Note: the PDK is modified. The flow below ran on ASAP7 with modified .lib files, in which the cells' delays, pin capacitances and power were randomly rescaled. The results are therefore not those of the original ASAP7. The other PDK files (.lef, .gds, wire RC) are unchanged.

## config.mk

```make
export PLATFORM = asap7
export DESIGN_NAME = systolic_skew_buffer
export DESIGN_NICKNAME = d
export VERILOG_FILES = /design/src/rtl/systolic_skew_buffer_pkg.sv /design/src/rtl/systolic_lane_delay.sv /design/src/rtl/systolic_skew_buffer.sv
export SDC_FILE = /design/constraint.sdc
export NUM_CORES = 2
export LEC_CHECK = 0
export BUFFER_PORTS_ARGS = -buffer_cell BUFx2_ASAP7_75t_R
export CAP_MARGIN = 10
export CORE_MARGIN = 1.5
export CORE_UTILIZATION = 35
export CORNER = TC
export CTS_BUF_LIST = BUFx4_ASAP7_75t_R
export DETAILED_ROUTE_END_ITERATION = 8
export HOLD_SLACK_MARGIN = 2.0
export PLACE_DENSITY = 0.52
export SETUP_SLACK_MARGIN = 40.0
export SLEW_MARGIN = 20
export SYNTH_ARGS = -nofsm -noshare
export SYNTH_HDL_FRONTEND = slang
export SYNTH_SLANG_ARGS = --single-unit
export TC_NLDM_LIB_FILES = /design/modified/asap7sc7p5t_AO_RVT_TT_nldm_211120.lib /design/modified/asap7sc7p5t_INVBUF_RVT_TT_nldm_220122.lib /design/modified/asap7sc7p5t_OA_RVT_TT_nldm_211120.lib /design/modified/asap7sc7p5t_SIMPLE_RVT_TT_nldm_211120.lib /design/modified/asap7sc7p5t_SEQ_RVT_TT_nldm_220123.lib
```

## constraint.sdc

```tcl
# times in ps, capacitances in fF
create_clock -name clk -period 270 [get_ports clk]
set_clock_uncertainty 15 [all_clocks]
set_input_delay 54 -clock clk [delete_from_list [all_inputs] [get_ports clk]]
set_output_delay 54 -clock clk [all_outputs]
set_load 10 [all_outputs]
```

## src/rtl/systolic_skew_buffer_pkg.sv

```systemverilog
// Shared types and helpers for the systolic skew/deskew buffer.
//   SKEW_MODE_TYPE  : SKEW delays lane i by i steps, DESKEW by (width-1-i) steps
//   SKEW_STATE_TYPE : controller states
//   tap_width()     : bits needed to select taps 0..depth (minimum 1)
//   lane_delay()    : per-lane delay in advance steps for a given mode
package systolic_skew_buffer_pkg;

   typedef enum logic {
      SKEW   = 1'b0,
      DESKEW = 1'b1
   } SKEW_MODE_TYPE;

   typedef enum logic [1:0] {
      IDLE   = 2'd0,
      STREAM = 2'd1,
      DRAIN  = 2'd2
   } SKEW_STATE_TYPE;

   typedef logic [7:0] BYTE_TYPE;

   function automatic int tap_width(input int depth);
      return (depth > 0) ? $clog2(depth + 1) : 1;
   endfunction

   function automatic int lane_delay(input SKEW_MODE_TYPE m, input int lane, input int width);
      return (m == SKEW) ? lane : (width - 1 - lane);
   endfunction

endpackage

```

## src/rtl/systolic_lane_delay.sv

```systemverilog
// One lane of the skew buffer: a {valid, data} shift chain of DEPTH stages that
// moves only on advance, with a runtime tap select. Tap 0 is the combinational
// injected cell, tap k is the cell injected k advance steps ago.
// Ports:
//   clk, rst       : clock, synchronous active-high reset (clears the chain)
//   advance        : shift enable; output is forced invalid when low
//   in_valid       : inject a valid element this step (otherwise a {0,0} bubble)
//   in_data        : element to inject
//   tap            : selected delay 0..DEPTH
//   out_valid      : selected cell is valid and the chain is advancing
//   out_data       : selected data, zero when out_valid is low
module systolic_lane_delay
   import systolic_skew_buffer_pkg::*;
#(
   parameter int DEPTH      = 13,
   parameter int DATA_WIDTH = 8,
   parameter int TAP_W      = tap_width(DEPTH)
) (
   input  logic                  clk,
   input  logic                  rst,
   input  logic                  advance,
   input  logic                  in_valid,
   input  logic [DATA_WIDTH-1:0] in_data,
   input  logic [TAP_W-1:0]      tap,
   output logic                  out_valid,
   output logic [DATA_WIDTH-1:0] out_data
);

   typedef logic [DATA_WIDTH-1:0] data_t;

   typedef struct packed {
      logic  v;
      data_t d;
   } cell_t;

   cell_t inject;
   cell_t sel;

   // Invalid elements never carry data, so bubbles and drain cycles inject zero.
   always_comb begin
      inject.v = in_valid;
      inject.d = in_valid ? in_data : '0;
   end

   if (DEPTH == 0) begin : g_pass
      logic unused_pass;
      assign unused_pass = ^{clk, rst, tap};
      assign sel = inject;
   end else begin : g_chain
      cell_t [DEPTH-1:0] stage_q;
      cell_t [DEPTH-1:0] stage_d;

      always_comb begin
         stage_d = stage_q;
         if (advance) begin
            stage_d[0] = inject;
            for (int k = 1; k < DEPTH; k++) begin
               stage_d[k] = stage_q[k-1];
            end
         end
      end

      always_ff @(posedge clk) begin
         if (rst) begin
            stage_q <= '0;
         end else begin
            stage_q <= stage_d;
         end
      end

      always_comb begin
         sel = inject;
         for (int k = 0; k < DEPTH; k++) begin
            if (tap == TAP_W'(k + 1)) begin
               sel = stage_q[k];
            end
         end
      end
   end

   assign out_valid = advance & sel.v;
   assign out_data  = out_valid ? sel.d : '0;

endmodule

```

## src/rtl/systolic_skew_buffer.sv

```systemverilog
// Skews a row-parallel vector stream into a diagonal wavefront (SKEW) or
// realigns a wavefront into rows (DESKEW), with a valid/ready input handshake
// and an automatic drain that flushes the burst tail after in_last.
// Ports:
//   clk, rst         : clock, synchronous active-high reset
//   mode             : 0 = SKEW, 1 = DESKEW; captured on the first beat of a burst
//   in_valid/ready   : input row handshake
//   in_last          : final row of the burst
//   data_input       : row vector, lane 0 in element [0]
//   systolic_output  : skewed/deskewed vector, zero on invalid lanes
//   lane_valid       : per-lane valid
//   out_valid        : any lane valid
//   out_last         : final element of the burst is on the output
//   busy             : controller not idle
//
// state  | meaning
// IDLE   | waiting for the first beat of a burst; mode follows the input pin
// STREAM | burst open, accepting rows with the latched mode
// DRAIN  | in_ready low, injecting bubbles for MATRIX_WIDTH-1 steps
module systolic_skew_buffer
   import systolic_skew_buffer_pkg::*;
#(
   parameter int MATRIX_WIDTH = 14,
   parameter int DATA_WIDTH   = 8
) (
   input  logic                                    clk,
   input  logic                                    rst,
   input  logic                                    mode,
   input  logic                                    in_valid,
   output logic                                    in_ready,
   input  logic                                    in_last,
   input  logic [MATRIX_WIDTH-1:0][DATA_WIDTH-1:0] data_input,
   output logic [MATRIX_WIDTH-1:0][DATA_WIDTH-1:0] systolic_output,
   output logic [MATRIX_WIDTH-1:0]                 lane_valid,
   output logic                                    out_valid,
   output logic                                    out_last,
   output logic                                    busy
);

   localparam int DEPTH      = MATRIX_WIDTH - 1;
   localparam int TAP_W      = tap_width(DEPTH);
   localparam int CNT_W      = (MATRIX_WIDTH > 2) ? $clog2(MATRIX_WIDTH - 1) : 1;
   localparam int DRAIN_LOAD = (MATRIX_WIDTH > 1) ? MATRIX_WIDTH - 2 : 0;

   SKEW_STATE_TYPE state_q, state_d;
   SKEW_MODE_TYPE  mode_q, mode_d;
   logic [CNT_W-1:0] cnt_q, cnt_d;

   logic          accept;
   logic          advance;
   SKEW_MODE_TYPE mode_eff;

   assign in_ready = (state_q != DRAIN);
   assign accept   = in_valid & in_ready;
   assign advance  = accept | (state_q == DRAIN);
   assign busy     = (state_q != IDLE);

   // The first beat of a burst already needs its delays, so in IDLE the pin is
   // used directly rather than waiting for the latched copy.
   assign mode_eff = (state_q == IDLE) ? SKEW_MODE_TYPE'(mode) : mode_q;

   always_comb begin
      state_d  = state_q;
      mode_d   = mode_q;
      cnt_d    = cnt_q;
      out_last = 1'b0;
      case (state_q)
         IDLE: begin
            if (accept) begin
               mode_d = SKEW_MODE_TYPE'(mode);
               if (in_last) begin
                  if (MATRIX_WIDTH == 1) begin
                     state_d  = IDLE;
                     out_last = 1'b1;
                  end else begin
                     state_d = DRAIN;
                     cnt_d   = CNT_W'(DRAIN_LOAD);
                  end
               end else begin
                  state_d = STREAM;
               end
            end
         end
         STREAM: begin
            if (accept && in_last) begin
               if (MATRIX_WIDTH == 1) begin
                  state_d  = IDLE;
                  out_last = 1'b1;
               end else begin
                  state_d = DRAIN;
                  cnt_d   = CNT_W'(DRAIN_LOAD);
               end
            end
         end
         DRAIN: begin
            if (cnt_q == '0) begin
               state_d  = IDLE;
               out_last = 1'b1;
            end else begin
               cnt_d = cnt_q - 1'b1;
            end
         end
         default: state_d = IDLE;
      endcase
   end

   always_ff @(posedge clk) begin
      if (rst) begin
         state_q <= IDLE;
         mode_q  <= SKEW;
         cnt_q   <= '0;
      end else begin
         state_q <= state_d;
         mode_q  <= mode_d;
         cnt_q   <= cnt_d;
      end
   end

   for (genvar i = 0; i < MATRIX_WIDTH; i++) begin : g_lane
      logic [TAP_W-1:0] tap;
      assign tap = TAP_W'(lane_delay(mode_eff, i, MATRIX_WIDTH));

      systolic_lane_delay #(
         .DEPTH      (DEPTH),
         .DATA_WIDTH (DATA_WIDTH)
      ) u_lane (
         .clk       (clk),
         .rst       (rst),
         .advance   (advance),
         .in_valid  (accept),
         .in_data   (data_input[i]),
         .tap       (tap),
         .out_valid (lane_valid[i]),
         .out_data  (systolic_output[i])
      );
   end

   assign out_valid = |lane_valid;

endmodule
```

## asap7_excerpts/config.mk

```make
# Some lines of asap7/config.mk
# The design's config.mk overrides what is set with ?=.
export DONT_USE_CELLS          = *x1p*_ASAP7* *xp*_ASAP7*
export DONT_USE_CELLS          += SDF* ICG*
export MIN_ROUTING_LAYER       ?= M2
export MIN_CLK_ROUTING_LAYER   ?= M4
export MAX_ROUTING_LAYER       ?= M7
```

## asap7_excerpts/tech.lef

```lef
# Some lines of asap7/lef/asap7_tech_1x_201209.lef
LAYER M2
  TYPE ROUTING ;
  DIRECTION HORIZONTAL ;
  WIDTH 0.018 ;
  PITCH 0.045 0.036 ;
END M2
LAYER M3
  TYPE ROUTING ;
  DIRECTION VERTICAL ;
  PITCH 0.036 ;
  WIDTH 0.018 ;
END M3
LAYER M4
  TYPE ROUTING ;
  DIRECTION HORIZONTAL ;
  PITCH 0.048 ;
  WIDTH 0.024 ;
END M4
LAYER M5
  TYPE ROUTING ;
  DIRECTION VERTICAL ;
  PITCH 0.048 ;
  WIDTH 0.024 ;
END M5
LAYER M6
  TYPE ROUTING ;
  DIRECTION HORIZONTAL ;
  PITCH 0.064 ;
  WIDTH 0.032 ;
END M6
LAYER M7
  TYPE ROUTING ;
  DIRECTION VERTICAL ;
  PITCH 0.064 ;
  WIDTH 0.032 ;
  TYPE ROUTING ;
  DIRECTION VERTICAL ;
END M7
# Some lines of asap7/lef/asap7sc7p5t_28_R_1x_220121a.lef
SITE asap7sc7p5t
  CLASS CORE ;
  SIZE 0.054 BY 0.270 ;
END asap7sc7p5t
```

## asap7_excerpts/setRC.tcl

```tcl
# Some lines of asap7/setRC.tcl
# Resistance in kohm and capacitance in fF, per um of wire. Final timing uses extracted values instead.
set_layer_rc -layer M2 -resistance 4.62311E-02 -capacitance 1.84542E-01
set_layer_rc -layer M3 -resistance 3.63251E-02 -capacitance 1.53955E-01
set_layer_rc -layer M4 -resistance 2.03083E-02 -capacitance 1.89434E-01
set_layer_rc -layer M5 -resistance 1.93005E-02 -capacitance 1.71593E-01
set_layer_rc -layer M6 -resistance 1.18619E-02 -capacitance 1.76146E-01
set_layer_rc -layer M7 -resistance 1.25311E-02 -capacitance 1.47030E-01
set_wire_rc -signal -resistance 3.23151E-02 -capacitance 1.73323E-01
set_wire_rc -clock -resistance 5.13971E-02 -capacitance 1.44549E-01
```

## asap7_excerpts/modified/cells.lib

```liberty
/* modified .lib: these are not the original PDK's values */
/* Excerpt of the modified library that the flow read. It holds, for a selection of cell families,
   the type with the most total area after synthesis. It also covers part of the worst setup path
   after layout. Some of that path's arcs have their delay table, with only the index points near
   the path's slews and loads. Of an arc's conditions, only those that set its delay on the path are
   kept. The other tables are samples, cut to their first index points. All files have the units and
   conditions of the first. Everything else is left out. */
/* /design/modified/asap7sc7p5t_AO_RVT_TT_nldm_211120.lib (modified) */
library (asap7sc7p5t_AO_RVT_TT_nldm_211120) {
  delay_model : table_lookup;
  capacitive_load_unit (1,ff);
  leakage_power_unit : "1pW";
  time_unit : "1ps";
  voltage_unit : "1V";
  nom_voltage : 0.7;
  lu_table_template (delay_template_7x7_x1) {
    variable_1 : input_net_transition;
    variable_2 : total_output_net_capacitance;
  }
  cell (AOI211x1_ASAP7_75t_R) {
    area : 0.17496;
    leakage_power () {
      value : 146.486;
    }
    pin (Y) {
      direction : output;
      function : "(!A1 * !B * !C) + (!A2 * !B * !C)";
      timing () {
        related_pin : "A1";
        timing_sense : negative_unate;
        timing_type : combinational;
        cell_rise (delay_template_7x7_x1) {
          index_1 ("5, 10, 20");
          index_2 ("0.72, 1.44, 2.88");
          values ( \
            "8.50246, 11.1881, 16.5295", \
            "9.33638, 12.0292, 17.3802", \
            "10.7235, 13.449, 18.806" \
          );
        }
      }
    }
    pin (A1) {
      direction : input;
      capacitance : 1.08418;
      rise_capacitance : 1.07364;
      fall_capacitance : 1.08418;
    }
    pin (A2) {
      direction : input;
      capacitance : 1.19468;
      rise_capacitance : 1.17384;
      fall_capacitance : 1.19468;
    }
    pin (B) {
      direction : input;
      capacitance : 1.16249;
      rise_capacitance : 1.14439;
      fall_capacitance : 1.16249;
    }
    pin (C) {
      direction : input;
      capacitance : 1.27273;
      rise_capacitance : 1.27273;
      fall_capacitance : 1.27183;
    }
  }
}
/* /design/modified/asap7sc7p5t_INVBUF_RVT_TT_nldm_220122.lib (modified) */
library (asap7sc7p5t_INVBUF_RVT_TT_nldm_211120) {
  lu_table_template (delay_template_7x7_x1) {
    variable_1 : input_net_transition;
    variable_2 : total_output_net_capacitance;
  }
  cell (BUFx2_ASAP7_75t_R) {
    area : 0.0729;
    leakage_power () {
      value : 229.196;
    }
    pin (Y) {
      direction : output;
      function : "A";
    }
    pin (A) {
      direction : input;
      capacitance : 0.673192;
      rise_capacitance : 0.673192;
      fall_capacitance : 0.67313;
    }
  }
  cell (BUFx6f_ASAP7_75t_R) {
    area : 0.1458;
    pin (Y) {
      direction : output;
      function : "A";
      timing () {
        related_pin : "A";
        timing_sense : positive_unate;
        timing_type : combinational;
        cell_fall (delay_template_7x7_x1) {
          index_1 ("5, 10, 20, 40");
          index_2 ("5.76, 11.52");
          values ( \
            "15.2076, 18.3658", \
            "16.7464, 19.911", \
            "19.7223, 22.8872", \
            "24.8659, 28.1408" \
          );
        }
      }
    }
    pin (A) {
      direction : input;
      capacitance : 1.51562;
      rise_capacitance : 1.51413;
      fall_capacitance : 1.51562;
    }
  }
  cell (INVx1_ASAP7_75t_R) {
    area : 0.04374;
    leakage_power () {
      value : 49.1124;
    }
    pin (Y) {
      direction : output;
      function : "!A";
      timing () {
        related_pin : "A";
        timing_sense : negative_unate;
        timing_type : combinational;
        cell_rise (delay_template_7x7_x1) {
          index_1 ("5, 10");
          index_2 ("0.72, 1.44, 2.88");
          values ( \
            "7.32158, 10.4317, 16.51", \
            "9.22132, 12.3129, 18.3517" \
          );
        }
      }
    }
    pin (A) {
      direction : input;
      capacitance : 0.867899;
      rise_capacitance : 0.867899;
      fall_capacitance : 0.867506;
    }
  }
}
/* /design/modified/asap7sc7p5t_OA_RVT_TT_nldm_211120.lib (modified) */
library (asap7sc7p5t_OA_RVT_TT_nldm_211120) {
  lu_table_template (delay_template_7x7_x1) {
    variable_1 : input_net_transition;
    variable_2 : total_output_net_capacitance;
  }
  power_lut_template (power_template_7x7_x1) {
    variable_1 : input_transition_time;
    variable_2 : total_output_net_capacitance;
  }
  cell (OA211x2_ASAP7_75t_R) {
    area : 0.11664;
    leakage_power () {
      value : 209.149;
    }
    pin (Y) {
      direction : output;
      function : "(A1 * B * C) + (A2 * B * C)";
      timing () {
        related_pin : "C";
        timing_sense : positive_unate;
        timing_type : combinational;
        when : "(A1 * A2 * B)";
        cell_fall (delay_template_7x7_x1) {
          index_1 ("5, 10, 20");
          index_2 ("1.44, 2.88");
          values ( \
            "37.0058, 41.0607", \
            "38.6479, 42.7264", \
            "42.104, 46.1781" \
          );
        }
      }
      internal_power () {
        related_pin : "C";
        when : "(!A1 * A2 * B)";
        rise_power (power_template_7x7_x1) {
          index_1 ("5, 10, 20");
          index_2 ("1.44, 2.88, 5.76");
          values ( \
            "0.173328, 0.179022, 0.186296", \
            "0.171513, 0.177335, 0.185108", \
            "0.17022, 0.175595, 0.182902" \
          );
        }
      }
    }
    pin (A1) {
      direction : input;
      capacitance : 0.629639;
      rise_capacitance : 0.623229;
      fall_capacitance : 0.629639;
    }
    pin (A2) {
      direction : input;
      capacitance : 0.666811;
      rise_capacitance : 0.66648;
      fall_capacitance : 0.666811;
    }
    pin (B) {
      direction : input;
      capacitance : 0.508017;
      rise_capacitance : 0.508017;
      fall_capacitance : 0.499938;
    }
    pin (C) {
      direction : input;
      capacitance : 0.521746;
      rise_capacitance : 0.521746;
      fall_capacitance : 0.510654;
    }
  }
}
/* /design/modified/asap7sc7p5t_SIMPLE_RVT_TT_nldm_211120.lib (modified) */
library (asap7sc7p5t_SIMPLE_RVT_TT_nldm_211120) {
  lu_table_template (delay_template_7x7_x1) {
    variable_1 : input_net_transition;
    variable_2 : total_output_net_capacitance;
  }
  power_lut_template (power_template_7x7_x1) {
    variable_1 : input_transition_time;
    variable_2 : total_output_net_capacitance;
  }
  cell (AND2x2_ASAP7_75t_R) {
    area : 0.08748;
    pin (Y) {
      direction : output;
      function : "(A * B)";
      timing () {
        related_pin : "A";
        timing_sense : positive_unate;
        timing_type : combinational;
        cell_rise (delay_template_7x7_x1) {
          index_1 ("5, 10, 20");
          index_2 ("1.44, 2.88");
          values ( \
            "21.78, 25.7962", \
            "23.1376, 27.1417", \
            "25.7251, 29.7224" \
          );
        }
      }
    }
    pin (A) {
      direction : input;
      capacitance : 0.546158;
      rise_capacitance : 0.546158;
      fall_capacitance : 0.531216;
    }
    pin (B) {
      direction : input;
      capacitance : 0.594744;
      rise_capacitance : 0.594408;
      fall_capacitance : 0.594744;
    }
  }
  cell (AND3x1_ASAP7_75t_R) {
    area : 0.08748;
    leakage_power () {
      value : 120.912;
    }
    pin (Y) {
      direction : output;
      function : "(A * B * C)";
    }
    pin (A) {
      direction : input;
      capacitance : 0.666423;
      rise_capacitance : 0.665685;
      fall_capacitance : 0.666423;
    }
    pin (B) {
      direction : input;
      capacitance : 0.624907;
      rise_capacitance : 0.624907;
      fall_capacitance : 0.611444;
    }
    pin (C) {
      direction : input;
      capacitance : 0.624088;
      rise_capacitance : 0.624088;
      fall_capacitance : 0.609383;
    }
  }
  cell (NAND2x1_ASAP7_75t_R) {
    area : 0.08748;
    leakage_power () {
      value : 90.3231;
    }
    pin (Y) {
      direction : output;
      function : "(!A) + (!B)";
      internal_power () {
        related_pin : "B";
        rise_power (power_template_7x7_x1) {
          index_1 ("5, 10, 20");
          index_2 ("0.72, 1.44, 2.88");
          values ( \
            "0.201651, 0.209672, 0.216169", \
            "0.193718, 0.200002, 0.207272", \
            "0.18587, 0.190652, 0.197895" \
          );
        }
      }
    }
    pin (A) {
      direction : input;
      capacitance : 0.930772;
      rise_capacitance : 0.930772;
      fall_capacitance : 0.896733;
    }
    pin (B) {
      direction : input;
      capacitance : 0.930911;
      rise_capacitance : 0.929512;
      fall_capacitance : 0.930911;
    }
  }
  cell (NAND2x2_ASAP7_75t_R) {
    area : 0.1458;
    pin (Y) {
      direction : output;
      function : "(!A) + (!B)";
      timing () {
        related_pin : "B";
        timing_sense : negative_unate;
        timing_type : combinational;
        cell_rise (delay_template_7x7_x1) {
          index_1 ("20, 40");
          index_2 ("2.88, 5.76");
          values ( \
            "16.7501, 22.5734", \
            "22.4199, 29.7813" \
          );
        }
      }
    }
    pin (A) {
      direction : input;
      capacitance : 1.80673;
      rise_capacitance : 1.80673;
      fall_capacitance : 1.73669;
    }
    pin (B) {
      direction : input;
      capacitance : 1.91715;
      rise_capacitance : 1.91585;
      fall_capacitance : 1.91715;
    }
  }
  cell (NOR2x1_ASAP7_75t_R) {
    area : 0.08748;
    leakage_power () {
      value : 64.009;
    }
    pin (Y) {
      direction : output;
      function : "(!A * !B)";
      timing () {
        related_pin : "A";
        timing_sense : negative_unate;
        timing_type : combinational;
        cell_rise (delay_template_7x7_x1) {
          index_1 ("5, 10, 20");
          index_2 ("0.72, 1.44");
          values ( \
            "6.83716, 8.90402", \
            "7.94484, 10.028", \
            "9.70351, 12.0216" \
          );
        }
      }
    }
    pin (A) {
      direction : input;
      capacitance : 1.30177;
      rise_capacitance : 1.25287;
      fall_capacitance : 1.30177;
    }
    pin (B) {
      direction : input;
      capacitance : 1.32233;
      rise_capacitance : 1.32233;
      fall_capacitance : 1.31912;
    }
  }
  cell (OR2x6_ASAP7_75t_R) {
    area : 0.17496;
    pin (Y) {
      direction : output;
      function : "(A) + (B)";
      timing () {
        related_pin : "A";
        timing_sense : positive_unate;
        timing_type : combinational;
        cell_rise (delay_template_7x7_x1) {
          index_1 ("20, 40");
          index_2 ("5.76, 11.52");
          values ( \
            "21.3686, 24.9233", \
            "26.3082, 29.8608" \
          );
        }
      }
    }
    pin (A) {
      direction : input;
      capacitance : 1.02693;
      rise_capacitance : 1.02693;
      fall_capacitance : 1.0263;
    }
    pin (B) {
      direction : input;
      capacitance : 1.01295;
      rise_capacitance : 0.990598;
      fall_capacitance : 1.01295;
    }
  }
  cell (OR3x1_ASAP7_75t_R) {
    area : 0.08748;
    leakage_power () {
      value : 79.0292;
    }
    pin (Y) {
      direction : output;
      function : "(A) + (B) + (C)";
    }
    pin (A) {
      direction : input;
      capacitance : 0.597424;
      rise_capacitance : 0.597424;
      fall_capacitance : 0.595306;
    }
    pin (B) {
      direction : input;
      capacitance : 0.558593;
      rise_capacitance : 0.54716;
      fall_capacitance : 0.558593;
    }
    pin (C) {
      direction : input;
      capacitance : 0.558881;
      rise_capacitance : 0.546383;
      fall_capacitance : 0.558881;
    }
  }
}
/* /design/modified/asap7sc7p5t_SEQ_RVT_TT_nldm_220123.lib (modified) */
library (asap7sc7p5t_SEQ_RVT_TT_nldm_220123) {
  lu_table_template (delay_template_7x7) {
    variable_1 : input_net_transition;
    variable_2 : total_output_net_capacitance;
  }
  power_lut_template (passive_power_template_7x1) {
    variable_1 : input_transition_time;
  }
  cell (DFFHQNx1_ASAP7_75t_R) {
    area : 0.2916;
    leakage_power () {
      value : 259.603;
    }
    pin (QN) {
      direction : output;
      function : "IQN";
    }
    pin (CLK) {
      direction : input;
      capacitance : 0.579178;
      rise_capacitance : 0.57885;
      fall_capacitance : 0.579178;
      internal_power () {
        when : "(!D * !QN)";
        fall_power (passive_power_template_7x1) {
          index_1 ("5, 10, 20");
          values ( \
            "0.763203, 0.758639, 0.750793" \
          );
        }
      }
    }
    pin (D) {
      direction : input;
      capacitance : 0.681763;
      rise_capacitance : 0.681763;
      fall_capacitance : 0.677961;
    }
    ff (IQN,IQNN) {
      clocked_on : "CLK";
      next_state : "!D";
    }
  }
  cell (DFFHQNx2_ASAP7_75t_R) {
    area : 0.30618;
    pin (QN) {
      direction : output;
      function : "IQN";
      timing () {
        related_pin : "CLK";
        timing_sense : non_unate;
        timing_type : rising_edge;
        cell_fall (delay_template_7x7) {
          index_1 ("5, 10, 20");
          index_2 ("2.88, 5.76");
          values ( \
            "49.762, 57.1872", \
            "51.1453, 58.569", \
            "53.7609, 61.1815" \
          );
        }
      }
    }
    pin (CLK) {
      direction : input;
      capacitance : 0.579328;
      rise_capacitance : 0.579328;
      fall_capacitance : 0.57891;
    }
    pin (D) {
      direction : input;
      capacitance : 0.682015;
      rise_capacitance : 0.682015;
      fall_capacitance : 0.678166;
    }
    ff (IQN,IQNN) {
      clocked_on : "CLK";
      next_state : "!D";
    }
  }
}
```

The following results are with the modified .lib, not the original.
* Word-level counts from Yosys, hierarchy flattened
Cells that the tools add are included. Widths: inputs -> output; s select.
Word-level totals: bits in registers 1476, input port bits 117, output and inout port bits 130, word-level logic and storage cells 651
Operators by class: $add $sub $neg 1, equal/unequal tests 190, muxes and demuxes 237, bitwise logic cells 16, reduce and logical (&&, ||, !) cells 9
Operators with widths (number):
- $mux 9 | 182
- $eq 4x4->1 const B | 72
- $mux 8 | 28
- $eq 4x3->1 const B | 48
- $eq 4x2->1 const B | 24
- $mux 4 | 16
- $eq 3x4->1 const B | 12
- $eq 4x1->1 const B | 12
- $eq 3x3->1 const B | 8
- $and 1x1->1 | 15
- $reduce_or 14->1 | 1
- $eq 3x2->1 const B | 4
- $pmux 4 s3 | 1
- $ne 2x2->1 const B | 5
- $mux 2 | 4
- $eq 3x1->1 const B | 2
- $pmux 2 s3 | 1
- $mux 1 | 5
- $reduce_and 5->1 | 1
- $logic_not 4->1 | 1
- $sub 4x1->4 const B | 1
- $reduce_and 3->1 | 1
- $reduce_bool 3->1 | 1
- $eq 2x1->1 const B | 1
- 7 further kinds | 7

* Depth between registers and ports, before layout
depth in word-level cells 19, mapped depth 9, mapped depth without buffers 5

* Hierarchy
Synthesis repeated with hierarchy kept, for this count alone.
Second synthesis, totals: cell total of the unflattened synthesis 9178, area, all modules 1200.080 um2
Modules (own cells, without submodules):
- systolic_lane_delay (g_lane[10].u_lane ...) | times used 13, cells an instance 652, area each 85.278 um2, seq. area each 34.117 um2
- systolic_lane_delay (g_lane[0].u_lane) | times used 1, cells an instance 649, area each 85.060 um2, seq. area each 34.117 um2
- systolic_skew_buffer | times used 1, cells an instance 53, area each 6.401 um2, seq. area each 2.041 um2

* Worst setup path after synthesis
Ideal clock, no wire load.
kind reg2out, from reg state_q[0], to out systolic_output[13] (netlist name), arrival 288.2 ps, data required time 201.0 ps, path slack -87.2 ps, stages on the path, launching flop included 9, buffers on the path 3, path through DFFHQNx1 > NAND2x2 > OR2x6 > NAND2x1 > BUFx3 > BUFx6f > BUFx3 > AND2x2 > AOI211x1
RTL lines:
- start: declaration | RTL line systolic_skew_buffer.sv:45 | SKEW_STATE_TYPE state_q, state_d;
- start signal: assignment | RTL line systolic_skew_buffer.sv:113 | state_q <= state_d;
- end: declaration | RTL line systolic_skew_buffer.sv:33 | output logic [MATRIX_WIDTH-1:0][DATA_WIDTH-1:0] systolic_output,

* Use of the excerpt's cells after synthesis
Instances and area:
- DFFHQNx1 | number 1140, total area 332.424 um2
- OA211x2 | number 1161, total area 135.419 um2
- NAND2x1 | number 1146, total area 100.252 um2
- BUFx2 | number 362, total area 26.390 um2
- INVx1 | number 596, total area 26.069 um2
- AOI211x1 | number 73, total area 12.772 um2
- BUFx6f | number 48, total area 6.998 um2
- AND3x1 | number 57, total area 4.986 um2
- AND2x2 | number 33, total area 2.887 um2
- OR3x1 | number 6, total area 0.525 um2
- NAND2x2 | number 3, total area 0.437 um2
- NOR2x1 | number 2, total area 0.175 um2
- OR2x6 | number 1, total area 0.175 um2
- types not in the excerpt (14) | number 98, total area 10.396 um2
- all cells | number 4726, total area 659.905 um2

* Worst setup path after layout, arc by arc
With extracted wires. A load is pins plus wire; the timer also models wire resistance, so a delay can differ from the table's value at that load.
Launch: kind reg2out, launch clock arrival 117.3 ps
Arcs:
- DFFHQNx2 | pins CLK->QN, transitions rise->fall, input wire delay 0.0 ps, slew at the input 16.3 ps, fanout 2, load capacitance 3.08 fF, cell delay 53.2 ps
- NAND2x2 | pins B->Y, transitions fall->rise, input wire delay 0.2 ps, slew at the input 24.6 ps, fanout 4, load capacitance 4.92 fF, cell delay 22.2 ps
- OR2x6 | pins A->Y, transitions rise->rise, input wire delay 0.4 ps, slew at the input 31.3 ps, fanout 6, load capacitance 9.29 fF, cell delay 25.5 ps
- BUFx6f | pins A->Y, transitions rise->rise, input wire delay 2.1 ps, slew at the input 18.0 ps, fanout 3, load capacitance 2.52 fF, cell delay 15.7 ps
- AND2x2 | pins A->Y, transitions rise->rise, input wire delay 0.4 ps, slew at the input 7.1 ps, fanout 2, load capacitance 2.43 fF, cell delay 25.0 ps
- BUFx6f | pins A->Y, transitions rise->rise, input wire delay 0.2 ps, slew at the input 18.0 ps, fanout 8, load capacitance 19.10 fF, cell delay 21.2 ps
- BUFx6f | pins A->Y, transitions rise->rise, input wire delay 11.9 ps, slew at the input 46.5 ps, fanout 7, load capacitance 6.27 fF, cell delay 23.6 ps
- NAND2x1 | pins B->Y, transitions rise->fall, input wire delay 1.4 ps, slew at the input 13.5 ps, fanout 1, load capacitance 0.96 fF, cell delay 9.5 ps
- OA211x2 | pins C->Y, transitions fall->fall, input wire delay 0.1 ps, slew at the input 11.7 ps, fanout 1, load capacitance 2.05 fF, cell delay 40.9 ps
- BUFx6f | pins A->Y, transitions fall->fall, input wire delay 0.3 ps, slew at the input 17.8 ps, fanout 1, load capacitance 10.34 fF, cell delay 21.0 ps
End of the path: arrival 393.3 ps, data required time 201.0 ps, path slack -192.3 ps

The following results are with the modified .lib, not the original.
==> summary.txt <==
top achievable clock speed: 2.16 GHz
Clock Latency Late Sink: 117 ps
PD cells: 19,600 nW/um^2
required time worst endpoint: 201 ps
Peak VDD IR: 7.33 mV
Initial Util: 35.2%
global-route wire length before repair: 21.9 mm
die footprint: 2150 um^2
Post-Syn Area: 660 um^2
leakage: 933 nW
worst slew pin tran: 181 ps
initial drt markers: 1,360
fillers: 8,901
total grt overflow: 0
layout cell share with drive strength beyond 1: 48.0%
minimum clock period: 462 ps
final slew viol count: 0
vias in the first global route: 40,000
post-route ant nets: 0
htree depth: 4
Setup TNS: -52,154 ps
CTS clk-pin slew, worst paths: 17 ps
Port Buffer Count: 246
total track usage: 7.82%
crit path launch type: flip-flop
largest net degree at the start of global routing: 131
Final Setup Violations: 1,064
Net Count, Synth: 4,843
library cells used by synthesis: 27
RSZ-0062 raised after global routing: yes
Total Wirelength: 15.0 mm
MaxCap Viol Count: 0
total chip power: 0.0156 W
CTS Buf Count: 186
Worst Path Buf+Inv: 4
critical path, cell by cell: NAND2x2 -> OR2x6 -> BUFx6f -> AND2x2 -> BUFx6f -> BUFx6f -> NAND2x1 -> OA211x2 -> BUFx6f
Ys Warns: 1
PnR worst setup slack: -192 ps
TritonCTS clock tree: done
Critical Path Fanout Max: 8
Setup crit end kind: output port
Hold WS: 23.0 ps
Antenna diodes: 0
area delta synth->final: 20.9%
routability cong.: 0.537
Worst path slowest cell: DFFHQNx2
crit share post-route: 171%
routed vias: 44,400
Critical Path Most Common Cell: BUFx6f
Final Core Density: 42.6%
Seq/Total Area, Yosys: 50.4%
Slew headroom: 43.5%
chip height: 46.4 um
Worst Path Arrival: 393 ps
first-pass iteration count of the detailed router: 4
Hold/Removal Path Class: primary input to flip-flop
Rows: 160
Avg Cell Area, Syn: 0.140 um^2
CTS root buf: BUFx4
Detail Placement HPWL: 8.87 mm
Largest delay share family, worst path: simple AND/OR/NAND/NOR gates
#FFs+latches synth: 1,140
status: complete, but fails checks
Clock Path Buffers: 3
vias per inst: 7.16
Post-Syn Instances: 4,726
WL/cell: 2.42 um
I/O pin count: 247
critical path class: flip-flop to output port
core outline area: 1870 um^2
die width: 46.4 um
nets: 5,784
slowest stage delay, CP: 53 ps
endpoints failing hold: 0
Sinks on Clock Net: 1,140
DRC: 0
failing checks: negative setup slack
-- cell usage after synthesis --
cell      instances  area (um^2)
OA211x2        1161          135
NAND2x1        1146          100
DFFHQNx1       1140          332
INVx1           596         26.1
BUFx2           362         26.4
AOI211x1         73         12.8
AND3x1           57         4.99
BUFx6f           48         7.00
AND2x2           33         2.89
BUFx3            28         2.45
AO21x1           23         2.01
AO32x1           16         1.87
AO221x1          10         1.46
OR3x1             6        0.525
INVx2             5        0.292
AOI21x1           3        0.350
NAND2x2           3        0.437
OA21x2            3        0.306
AND4x1            2        0.204
BUFx12f           2        0.525
NOR2x1            2        0.175
OR4x1             2        0.204
AND3x4            1        0.204
AND5x2            1        0.292
OAI21x1           1        0.117
OR2x6             1        0.175
OR5x1             1        0.117
-- what timing repair did --
| action | 4_1_cts | 5_1_grt |
|---|---|---|
| gates resized for setup | 418 | 187 |
| hold endpoints to repair | 151 | 2 |
| pin swaps | 58 | 69 |
| gates cloned | 14 | 42 |
| setup buffers | 19 | 30 |
| hold buffers | 581 | 2 |
| setup endpoints to repair | 1262 | 1265 |
-- cell families after synthesis --
| family | share of synthesized area [%] |
|---|---|
| AO/OA/AOI/OAI | 23.4 |
| buffers and inverters | 9.50 |
| flip-flops | 50.4 |
| AND/OR/NAND/NOR | 16.7 |
-- sequential cells by signal (all words and copies together), names as in the netlist --
register,count
state_q,2
g_lane.u_lane.g_chain.stage_q,1133
cnt_q,4
mode_q,1
-- path summary, 6_finish.rpt --
kind	from	to	slack, ps	cells after the start
setup reg to reg	state_q[1]	g_lane[2].u_lane.g_chain.stage_q[94]	-55	13
setup / recovery	state_q[0]	systolic_output[19]	-192	9
hold reg to reg	cnt_q[3]	cnt_q[3]	37	2
hold / removal	data_input[106]	g_lane[13].u_lane.g_chain.stage_q[2]	23	6
-- power breakdown --
group / internal, W / total, W / switching (W)
Sequential: 0.00734 / 0.00762 / 0.000280
Clock: 0.00301 / 0.00511 / 0.00211
Combinational: 0.00158 / 0.00290 / 0.00132
-- metal layers --
metal	part of all wire (%)	vias to the layer above	wire length (um)	GRT usage, %
M7	0	-	0	0
M6	0	0	0	0
M1	-	17800	-	-
M5	2.8	0	420	1.86
M4	6.6	391	986	2.27
M2	46	24600	6820	19.8
M3	45	1603	6750	14.5
-- per-stage QoR --
step	setup slack [ps]	instance area, um^2	std cells
CTS	-209	775	6126
detailed placement	-97.0	685	5191
floorplan	-71.3	668	4726
global placement	-93.6	685	5191
global route	-217	798	6201
finish	-192	798	6201
-- final cells by class --
class | instances | area [um^2] | area share [%]
Sequential cell | 1140 | 332 | 41.7
Multi-Input combinational cell | 2550 | 270 | 33.8
Timing Repair Buffer | 1188 | 127 | 15.9
Clock buffer | 274 | 28.0 | 3.50
Inverter | 601 | 26.7 | 3.34
Tap cell | 401 | 11.7 | 1.47
Clock inverter | 47 | 2.35 | 0.294
-- worst reg2reg max path, stage by stage, from the launching register on --
cell      delay (ps)
DFFHQNx1          50
BUFx3             22
INVx3             10
AO21x2            24
BUFx6f            21
BUFx12f           16
BUFx16f           17
BUFx6f            18
BUFx6f            14
BUFx12f           15
BUFx12f           16
BUFx16f           27
NAND2x1           17
OA211x2           29
-- layout by cell type, fill, tap and decap left out, drive strengths merged --
cell and instances:
OR2 1, OAI21 1, AND5 1, OR3 6, AOI21 3, AND4 2, AOI211 73, AO21 24
BUF 1462, NOR2 2, INV 648, NAND2 1150, OA211 1163, DFFHQN 1140, OR5 1, AO32 16
OA21 3, AND2 33, AO221 10, AND3 59, OR4 2
(Power assumes the default switching activity.)
